==> src/rtl/rr_multi_issue_arbiter.sv <==
// Round-robin multi-grant issue arbiter: steers up to REQS ready requesters onto
// REQS valid/ready issue ports, holding a stalled grant until its port accepts it.
module rr_multi_issue_arbiter #(
    parameter int WIDTH = 8,
    parameter int REQS  = 2,
    parameter int PTR_W = $clog2(WIDTH)
) (
    input  logic                      clock,
    input  logic                      reset_n,
    input  logic [WIDTH-1:0]          req,
    input  logic [REQS-1:0]           port_ready,
    output logic [REQS-1:0]           port_valid,
    output logic [REQS*WIDTH-1:0]     gnt_bus,
    output logic [WIDTH-1:0]          gnt,
    output logic [$clog2(REQS+1)-1:0] num_issued,
    output logic                      empty
);

    localparam int CNT_W = $clog2(REQS+1);

    typedef enum logic {
        IDLE = 1'b0,
        HOLD = 1'b1
    } port_state_t;

    port_state_t      state_q    [REQS];
    port_state_t      state_d    [REQS];
    logic [PTR_W-1:0] held_idx_q [REQS];
    logic [PTR_W-1:0] held_idx_d [REQS];
    logic [PTR_W-1:0] ptr_q;
    logic [PTR_W-1:0] ptr_d;

    logic [REQS-1:0]  sel_vld;
    logic [PTR_W-1:0] sel_idx [REQS];
    logic [PTR_W-1:0] sel_pos [REQS];
    logic [WIDTH-1:0] held_mask;
    logic [WIDTH-1:0] cand;
    logic [WIDTH-1:0] rot_cand;

    function automatic logic [PTR_W-1:0] idx_add(input logic [PTR_W-1:0] a,
                                                 input logic [PTR_W-1:0] b);
        int s;
        s = int'(a) + int'(b);
        if (s >= WIDTH) s = s - WIDTH;
        return PTR_W'(s);
    endfunction

    function automatic logic [PTR_W-1:0] idx_sub(input logic [PTR_W-1:0] a,
                                                 input logic [PTR_W-1:0] b);
        int s;
        s = int'(a) - int'(b);
        if (s < 0) s = s + WIDTH;
        return PTR_W'(s);
    endfunction

    function automatic logic [WIDTH-1:0] onehot(input logic [PTR_W-1:0] i);
        return WIDTH'(1) << i;
    endfunction

    // Selection: held ports replay their index; idle ports take candidates in rotated order.
    always_comb begin
        logic [WIDTH-1:0] avail;
        logic             found;

        held_mask = '0;
        sel_vld   = '0;
        for (int k = 0; k < REQS; k++) begin
            sel_idx[k] = '0;
            sel_pos[k] = '0;
            if (state_q[k] == HOLD) held_mask = held_mask | onehot(held_idx_q[k]);
        end

        cand = reset_n ? (req & ~held_mask) : '0;
        for (int j = 0; j < WIDTH; j++) begin
            rot_cand[j] = cand[idx_add(ptr_q, PTR_W'(j))];
        end

        avail = rot_cand;
        for (int k = 0; k < REQS; k++) begin
            found = 1'b0;
            if (state_q[k] == HOLD) begin
                sel_vld[k] = 1'b1;
                sel_idx[k] = held_idx_q[k];
                sel_pos[k] = idx_sub(held_idx_q[k], ptr_q);
            end else begin
                for (int j = 0; j < WIDTH; j++) begin
                    if (!found && avail[j]) begin
                        found      = 1'b1;
                        sel_pos[k] = PTR_W'(j);
                    end
                end
                if (found) begin
                    avail[sel_pos[k]] = 1'b0;
                    sel_vld[k]        = 1'b1;
                    sel_idx[k]        = idx_add(ptr_q, sel_pos[k]);
                end
            end
        end
    end

    // port_ready reaches only num_issued here, never the grant outputs.
    always_comb begin
        gnt_bus    = '0;
        gnt        = '0;
        num_issued = '0;
        for (int k = 0; k < REQS; k++) begin
            if (sel_vld[k]) begin
                gnt_bus[k*WIDTH +: WIDTH] = onehot(sel_idx[k]);
                gnt                       = gnt | onehot(sel_idx[k]);
            end
            if (sel_vld[k] && port_ready[k]) num_issued = num_issued + CNT_W'(1);
        end
    end

    assign port_valid = sel_vld;
    assign empty      = !reset_n || ((req == '0) && (held_mask == '0));

    // Next state: per-port IDLE/HOLD and pointer past the furthest accepted grant.
    always_comb begin
        logic             any_acc;
        logic [PTR_W-1:0] best_pos;
        logic [PTR_W-1:0] best_idx;

        any_acc  = 1'b0;
        best_pos = '0;
        best_idx = '0;
        ptr_d    = ptr_q;
        for (int k = 0; k < REQS; k++) begin
            state_d[k]    = state_q[k];
            held_idx_d[k] = held_idx_q[k];
            if (state_q[k] == IDLE) begin
                if (sel_vld[k] && !port_ready[k]) begin
                    state_d[k]    = HOLD;
                    held_idx_d[k] = sel_idx[k];
                end
            end else if (port_ready[k]) begin
                state_d[k] = IDLE;
            end

            if (sel_vld[k] && port_ready[k] && (!any_acc || (sel_pos[k] > best_pos))) begin
                any_acc  = 1'b1;
                best_pos = sel_pos[k];
                best_idx = sel_idx[k];
            end
        end
        if (any_acc) ptr_d = idx_add(best_idx, PTR_W'(1));
    end

    always_ff @(posedge clock or negedge reset_n) begin
        if (!reset_n) begin
            ptr_q <= '0;
            for (int k = 0; k < REQS; k++) begin
                state_q[k]    <= IDLE;
                held_idx_q[k] <= '0;
            end
        end else begin
            ptr_q <= ptr_d;
            for (int k = 0; k < REQS; k++) begin
                state_q[k]    <= state_d[k];
                held_idx_q[k] <= held_idx_d[k];
            end
        end
    end

endmodule
==> config.mk <==
export PLATFORM = ihp-sg13g2
export DESIGN_NAME = rr_multi_issue_arbiter
export DESIGN_NICKNAME = d
export VERILOG_FILES = /design/src/rtl/rr_multi_issue_arbiter.sv
export SDC_FILE = /design/constraint.sdc
export NUM_CORES = 1
export LEC_CHECK = 0
export BUFFER_PORTS_ARGS = -buffer_cell sg13g2_buf_2
export CORE_MARGIN = 24
export CORE_UTILIZATION = 60
export DETAILED_ROUTE_END_ITERATION = 6
export PLACE_DENSITY = 0.89
export SLEW_MARGIN = 10
export SYNTH_ARGS = -nofsm -noshare
export SYNTH_HDL_FRONTEND = slang
export SYNTH_SLANG_ARGS = --single-unit
==> constraint.sdc <==
create_clock -name clock -period 4.45 [get_ports clock]
set_input_delay 0.2225 -clock clock [delete_from_list [all_inputs] [get_ports clock]]
set_output_delay 0.2225 -clock clock [all_outputs]
set_load 0.01 [all_outputs]
==> out/results.txt, run 1 <==
crit share post-route -> 0.842
dpl hpwl -> 10500 um
cell area after synthesis -> 5000 um^2
minimum clock period -> 3.75 ns
well tap count -> 0
status -> finished, final reports clean
slowest library cell on the worst path -> a221oi_1
FF-to-FF setup slack -> 1.03 ns
Sequential cell area -> 539 um^2
Synth Instances -> 420
drt wl/cell -> 27.9 um
Layout Nets -> 461
max cap viols -> 0
largest net degree at the start of global routing -> 9
Initial DRT Pass Iterations -> 5
RSZ-0062 raised after global routing -> no
Crit Path Category -> flop to primary output
vias per cell -> 7.57
first-pass GRT wire length -> 19600 um
Hold Violations, Final -> 0
num rows -> 23
Avg Inst Size Synth -> 11.9 um^2
Clock Latency Late Sink -> 0.17 ns
Final Max Slew Viols -> 0
Final setup viols -> 0
Hold Crit Class -> primary input to flop
initial antenna violation count -> 0
total CTS buffers -> 3
Synth Warn # -> 1
Core Area -> 7930 um^2
max-fanout violation count -> 0
Final Wtd Congestion -> 0.554
top cell type's share of synthesized area -> 0.108
area delta synth->final -> 0.218%
Routed Antenna Nets -> 0
Req. time, crit path -> 4.23 ns
Critical Path Most Common Cell -> a221oi_1
Die Ht -> 139 um
CTS tree -> built
H-tree level count -> 1
Clock Path Buffers -> 2
Critical Path Sink Type -> primary output
Post-CTS Setup Bufs -> 0
Initial Utilization -> 0.630
PortBufs -> 40
Yosys reg bits -> 11
Slew @ Worst Pin -> 0.427 ns
post-synth top area cell -> dfrbpq_1
DR iter-0 viols -> 444
Die Area -> 19400 um^2
most frequent cells in the layout -> 45 x nor2_1, 40 x buf_2, 36 x nand2_1, 35 x a221oi_1, 29 x a21oi_1
Layout fillers -> 441
vias in the first global route -> 3086
max_slew headroom -> 0.830
n_diodes -> 0
worst path arrival time -> 3.52 ns
Reg clk slew, reported paths -> 0.05 ns
Post-route DRC -> 0
crit start category -> flop
Num Clock Sinks -> 11
final WL -> 12500 um
setup TNS -> 0 ns
gr ovfl total -> 0
num ports -> 41
worst path cell trace -> buf_1 > nor2b_1 > a21oi_1 > a221oi_1 > nor2_1 > a221oi_1 > a21oi_1 > a221oi_1 > nand2b_1 > a221oi_1 > xnor2_1 > mux2_1 > o21ai_1 > nor3_2 > or2_1 > buf_2
share of layout cells above drive strength 1 -> 0.167
post-CTS resize count -> 0
Netlist cell types -> 37
Synth Flop Type -> dfrbpq_1
synth top area cells -> dfrbpq_1 11%, a221oi_1 10%, nor2_1 6.5%
Clock Skew -> 0.00556 ns
sequential area share after synthesis -> 0.108
syn_nets -> 432
commonest non-fill, non-tap cell in the layout -> nor2_1
CTS Hold Bufs -> 0
Worst path max stage delay -> 0.37 ns
vias -> 3392
Die Wd -> 139 um
root buffer cell -> buf_4
CP max FO -> 8
GRT Total Usage -> 0.0851
Max Clock Freq -> 267 MHz
Multi-input gate area -> 3820 um^2
-- final timing paths --
check / to / cells after the start / from
setup / recovery: gnt[0] / 16 / held_idx_q[0]
max in group asynchronous: state_q[0] / 4 / reset_n
min in group asynchronous: ptr_q[1] / 3 / reset_n
hold reg to reg: held_idx_q[0] / 1 / held_idx_q[0]
setup reg to reg: ptr_q[1] / 15 / held_idx_q[0]
hold / removal: state_q[1] / 2 / port_ready[0]
-- stage by stage --
stage | util | setup slack, ns | hold slack [ns] | cell area, um^2 | instances
CTS | 0.631 | 0.775 | 0.197 | 5010 | 448
global route | 0.631 | 0.361 | 0.193 | 5010 | 448
floorplan | - | 1.80 | 0.278 | 5000 | 420
detailed placement | 0.625 | 0.971 | 0.347 | 4960 | 444
finish | 0.631 | 0.704 | 0.206 | 5010 | 448
global placement | 0.625 | 1.13 | 0.340 | 4960 | 444
-- registers in the layout, indices dropped and copies added, names as in the netlist --
register,count
held_idx_q,6
state_q,2
ptr_q,3
-- logic make-up (layout without fill, tap and decap cells) --
logic type      after synthesis  after routing  synth area share
xor+xnor                     19             19            0.0552
simple gates                214            214             0.411
buf+inv                      52             80             0.126
mux                          11             11            0.0400
flops                        11             11             0.108
compound gates              113            113             0.260
-- synthesized netlist by cell type (14+ instances only) --
master     n
inv_1     17
o21ai_1   23
a221oi_1  35
or2_1     14
nand2b_1  16
nor2_1    45
a22oi_1   14
nand2_1   36
and2_1    23
a21oi_1   29
xnor2_1   16
-- metal layers --
layer   wire length (um)  track usage
Metal4               985     0.000712
Metal5                79      0.00184
Metal3              5260        0.124
Metal2              6190        0.226
-- critical path: cells and delay by family, from the launching register on --
kind                      cells  cell delay [ns]
muxes                         1             0.23
and+or+nand+nor               5             0.68
AOI/OAI and AO/OA             7             1.60
DFF                           1             0.22
buffers and inverters         2             0.25
xor gates and xnor gates      1             0.37
-- cell type report --
class,count,share of cell area
clock buffers,3,0.00870
clock inverters,1,0.00109
inverters,17,0.0185
multi-input cells,357,0.764
flip-flops and latches,11,0.108
repair buffers,59,0.100
Power of run 1 is not shown: default switching activity piles up to over one toggle a cycle in this logic, so the estimate is an artifact.
==> run 2, diff against run 1 <==
--- a/config.mk
+++ b/config.mk
@@ -5,11 +5,12 @@
 export SDC_FILE = /design/constraint.sdc
 export NUM_CORES = 1
 export LEC_CHECK = 0
+export ABC_AREA = 1
 export BUFFER_PORTS_ARGS = -buffer_cell sg13g2_buf_2
 export CORE_MARGIN = 24
-export CORE_UTILIZATION = 60
+export CORE_UTILIZATION = 55
 export DETAILED_ROUTE_END_ITERATION = 6
-export PLACE_DENSITY = 0.89
+export PLACE_DENSITY = 0.87
 export SLEW_MARGIN = 10
 export SYNTH_ARGS = -nofsm -noshare
 export SYNTH_HDL_FRONTEND = slang
==> constraint.sdc (replaced) <==
create_clock -name clock -period 3.3 [get_ports clock]
set_input_delay 0.165 -clock clock [delete_from_list [all_inputs] [get_ports clock]]
set_output_delay 0.165 -clock clock [all_outputs]
set_load 0.01 [all_outputs]
==> out/results.txt, run 2 <==
status -> finished, final reports clean
Netlist cell types -> 32
Core Area -> 7800 um^2
Clock Skew -> 0.00121 ns
RSZ-0062 raised after global routing -> no
Num Clock Sinks -> 11
Req. time, crit path -> 3.13 ns
Routed Antenna Nets -> 0
dpl hpwl -> 8160 um
n_diodes -> 0
Final setup viols -> 0
Metal3 WL -> 4340 um
top cell type's share of synthesized area -> 0.149
post-CTS resize count -> 0
Post-CTS Setup Bufs -> 0
commonest non-fill, non-tap cell in the layout -> nand2_1
max_slew headroom -> 0.877
post-synth top area cell -> nand2_1
Clock Latency Late Sink -> 0.17 ns
CTS tree -> built
first-pass GRT wire length -> 15800 um
Top reg by flops -> held_idx_q
Clock Path Buffers -> 2
Synth Warn # -> 1
Layout Nets -> 493
xor/xnor share of the synthesized area -> 0.0490
final setup margin -> 0.344 ns
Hold Violations, Final -> 0
Die Area -> 19000 um^2
share of layout cells above drive strength 1 -> 0.279
Final Max Slew Viols -> 0
count leader, synth -> nand2_1
Slew @ Worst Pin -> 0.309 ns
syn_nets -> 450
Hold Crit Class -> primary input to flop
largest net degree at the start of global routing -> 9
Die Ht -> 138 um
Critical Path Sink Type -> primary output
Crit Path Category -> flop to primary output
max cap viols -> 0
Synth Flop Type -> dfrbpq_1
proportion of synthesized area in mux cells -> 0
minimum clock period -> 2.96 ns
simple-gate share of the synthesized area -> 0.598
final WL -> 9530 um
sequential area share after synthesis -> 0.121
well tap count -> 0
Yosys reg bits -> 11
worst path arrival time -> 2.79 ns
synth top area cells -> nand2_1 15%, dfrbpq_1 12%, nand3_1 11%
compound-gate portion of the synthesized area -> 0.0841
Post-synth top cells -> 91 x nand2_1, 56 x nor2_1, 53 x nand3_1, 47 x inv_1, 40 x nand2_2
Post-route DRC -> 0
post-place setup slack -> 0.589 ns
area delta synth->final -> 4.94%
gr ovfl total -> 0
biggest regs -> held_idx_q x6, ptr_q x3, state_q x2
num ports -> 41
drt wl/cell -> 19.9 um
Initial Utilization -> 0.569
Die Wd -> 138 um
num rows -> 23
Final Wtd Congestion -> 0.584
Util after Layout -> 0.597
root buffer cell -> buf_4
Layout fillers -> 495
Avg Inst Size Synth -> 10.1 um^2
crit start category -> flop
total CTS buffers -> 3
DR iter-0 viols -> 211
Max Clock Freq -> 338 MHz
H-tree level count -> 1
vias per cell -> 5.82
CP max FO -> 8
initial antenna violation count -> 0
main combinational cell family by area after synthesis -> simple AND/OR/NAND/NOR gates
PortBufs -> 40
Reg clk slew, reported paths -> 0.05 ns
DRT Metal2 WL -> 4600 um
setup TNS -> 0 ns
crit share post-route -> 0.896
Initial DRT Pass Iterations -> 4
max reg flops -> 6
vias in the first global route -> 2755
CTS Hold Bufs -> 0
vias -> 2793
cell area after synthesis -> 4440 um^2
GRT Total Usage -> 0.0680
Synth Instances -> 438
most frequent cells in the layout -> 91 x nand2_1, 56 x nor2_1, 53 x nand3_1, 48 x inv_1
max-fanout violation count -> 0
Metal4 Wirelength -> 591 um
[run 2: worst paths after layout]
kind	startpoint	end	slack, ns	cells past startpoint
worst max-delay path	state_q[1]	gnt[0]	0.34	23
worst min-delay path	port_ready[1]	state_q[0]	0.13	2
worst max register to register	state_q[1]	ptr_q[2]	0.65	23
worst min register to register	held_idx_q[0]	held_idx_q[0]	0.36	2
max in group asynchronous	reset_n	held_idx_q[1]	2.82	2
min in group asynchronous	reset_n	ptr_q[1]	0.25	1
[run 2: metal layers]
layer | track usage | vias to the layer above | share of wire
Metal2 | 0.168 | 1236 | 0.48
Metal3 | 0.110 | 101 | 0.46
Metal5 | 0 | - | 0
Metal1 | - | 1456 | -
Metal4 | 0.000718 | 0 | 0.062
[run 2: cell type report]
cell class	instances	area (um^2)	share of cell area
multi-input combinational	356	3250	0.697
clock inverter	1	5.44	0.00117
sequential	11	539	0.116
timing repair buffer	50	435	0.0934
inverter	59	388	0.0833
clock buffer	3	43.5	0.00934
[run 2: worst max-delay path: stages (launching register included)]
cell,delay (ns)
dfrbpq_1,0.38
nand2_2,0.19
nor2_2,0.10
nor2_2,0.06
nand3_1,0.06
nand3_1,0.13
nand3_1,0.08
nand3_1,0.18
nor2_2,0.17
nand2_2,0.07
nand2_2,0.05
nand2_2,0.06
nor2b_2,0.11
nand3_1,0.19
a21oi_2,0.11
a21oi_2,0.08
nor2_2,0.05
nor2_1,0.04
nand2_2,0.04
nand2_2,0.14
inv_4,0.08
nand3_1,0.10
nand2b_1,0.06
buf_2,0.09
[run 2: cell families (layout without fill, tap and decap cells)]
logic type | count (synthesis) | in the layout
simple gates | 303 | 303
buf+inv | 71 | 113
compound gates | 38 | 38
xor+xnor | 15 | 15
flops | 11 | 11
[run 2: metrics by stage]
stage          std cells  hold WS, ns  area (um^2)
5_1_grt              480        0.122         4660
3_5_place_dp         476        0.310         4610
2_1_floorplan        438        0.221         4440
6_report             480        0.126         4660
3_3_place_gp         476        0.310         4610
4_1_cts              480        0.126         4660
Power of run 2 is left out for the same reason.
==> run 3, diff against run 2 <==
--- a/config.mk
+++ b/config.mk
@@ -5,10 +5,10 @@
 export SDC_FILE = /design/constraint.sdc
 export NUM_CORES = 1
 export LEC_CHECK = 0
-export ABC_AREA = 1
+export ABC_AREA = 0
 export BUFFER_PORTS_ARGS = -buffer_cell sg13g2_buf_2
 export CORE_MARGIN = 24
-export CORE_UTILIZATION = 55
+export CORE_UTILIZATION = 56
 export DETAILED_ROUTE_END_ITERATION = 6
 export PLACE_DENSITY = 0.87
 export SLEW_MARGIN = 10
==> out/results.txt, run 3 (synthesis gave the netlist of run 1 again) <==
Clock Latency Late Sink -> 0.17 ns
Final setup viols -> 0
Num Clock Sinks -> 11
CP max FO -> 8
PortBufs -> 40
n_diodes -> 0
Final Max Slew Viols -> 0
largest net degree at the start of global routing -> 9
initial antenna violation count -> 0
dpl hpwl -> 10300 um
Post-route DRC -> 0
area delta synth->final -> 7.16%
final WL -> 13000 um
placed cell areas -> 4990 um^2
post-place setup slack -> 0.159 ns
vias per cell -> 7.22
crit share post-route -> 0.954
max_slew headroom -> 0.859
Die Ht -> 142 um
worst path arrival time -> 2.98 ns
cell area after layout -> 5350 um^2
Clock Path Buffers -> 2
Sequential cell area -> 548 um^2
Hold Crit Class -> primary input to flop
Reg clk slew, reported paths -> 0.04 ns
CTS Hold Bufs -> 0
Die Area -> 20300 um^2
first-pass GRT wire length -> 19700 um
Slew @ Worst Pin -> 0.353 ns
setup TNS -> 0 ns
well tap count -> 0
Top reg by flops -> held_idx_q
Req. time, crit path -> 3.13 ns
total CTS buffers -> 3
commonest non-fill, non-tap cell in the layout -> buf_2
Layout fillers -> 443
share of layout cells above drive strength 1 -> 0.219
Initial Utilization -> 0.585
biggest regs -> held_idx_q x6, ptr_q x3, state_q x2
CTS tree -> built
H-tree level count -> 1
crit start category -> flop
Multi-input gate area -> 3860 um^2
num ports -> 41
num rows -> 24
most frequent cells in the layout -> 55 x buf_2, 44 x nor2_1, 40 x buf_1, 35 x nand2_1, 35 x a221oi_1
Util after Layout -> 0.627
Routed Antenna Nets -> 0
max-fanout violation count -> 0
Core Area -> 8530 um^2
max cap viols -> 0
Crit Path Category -> flop to primary output
GRT Total Usage -> 0.0818
gr ovfl total -> 0
Die Wd -> 142 um
final setup margin -> 0.153 ns
status -> finished, final reports clean
vias in the first global route -> 3102
DR iter-0 viols -> 355
vias -> 3503
Hold Violations, Final -> 0
max reg flops -> 6
root buffer cell -> buf_4
minimum clock period -> 3.15 ns
drt wl/cell -> 26.8 um
Initial DRT Pass Iterations -> 5
Critical Path Sink Type -> primary output
Clock Skew -> 0.00181 ns
Layout Nets -> 498
Max Clock Freq -> 318 MHz
Final Wtd Congestion -> 0.511
-- run 3: cell count changes in the layout (fill, tap and decap cells not counted), moves of 17 or more --
cell,before,now
inv_1,48,18
nor2_2,27,6
buf_1,10,40
and2_1,1,18
nand2_1,91,35
nand2_2,40,4
nand3_1,53,9
a221oi_1,0,35
-- run 3: through the flow --
step,std cells,hold slack [ns]
after floorplan,420,0.221
after detailed placement,448,0.322
after global placement,448,0.320
after CTS,454,0.141
final,485,0.148
after global routing,485,0.141
-- run 3: routing by layer --
| layer | wire length, um | part of all wire | vias to the layer above | GRT usage |
|---|---|---|---|---|
| Metal4 | 987 | 0.076 | 2 | 0.00116 |
| Metal2 | 6680 | 0.51 | 1633 | 0.219 |
| Metal1 | - | - | 1652 | - |
| Metal5 | 12 | 0.00092 | - | 0 |
| Metal3 | 5330 | 0.41 | 216 | 0.119 |
-- run 3: critical path: stages (launching register included) --
cell and delay, ns:
dfrbpq_1 0.21, nor2b_2 0.16, buf_2 0.17, a221oi_1 0.17, buf_1 0.12, a22oi_1 0.10
nand3_1 0.19, nor2_1 0.24, nand3_1 0.15, a22oi_1 0.19, nand2b_1 0.18, and2_1 0.17
and4_1 0.11, nor4_2 0.18, and2_2 0.20, and2_1 0.11, or2_1 0.07, buf_2 0.08
-- run 3: layout make-up --
cell class                 count  area share
clock inverter                 1     0.00102
inverter                      17      0.0173
timing repair buffer          96       0.150
clock buffer                   3     0.00814
multi-input combinational    357       0.721
sequential                    11       0.102
-- run 3: final timing paths --
check                      slack (ns)          start  cells past startpoint       endpoint
max                              0.15     state_q[0]                     17         gnt[3]
min                              0.15  port_ready[0]                      2     state_q[1]
max reg2reg                      0.19     state_q[0]                     19       ptr_q[2]
min reg2reg                      0.36  held_idx_q[4]                      2  held_idx_q[4]
max in group asynchronous        2.67        reset_n                      3     state_q[0]
min in group asynchronous        0.38        reset_n                      2  held_idx_q[3]
-- run 3: what timing repair did --
action / 4_1_cts / 5_1_grt
gates cloned: 0 / 0
hold endpoints to repair: 0 / 0
pin swaps: 1 / 21
setup buffers: 2 / 31
gates resized for setup: 1 / 22
endpoints found under the setup margin: 5 / 27
Power of run 3 is left out for the same reason.
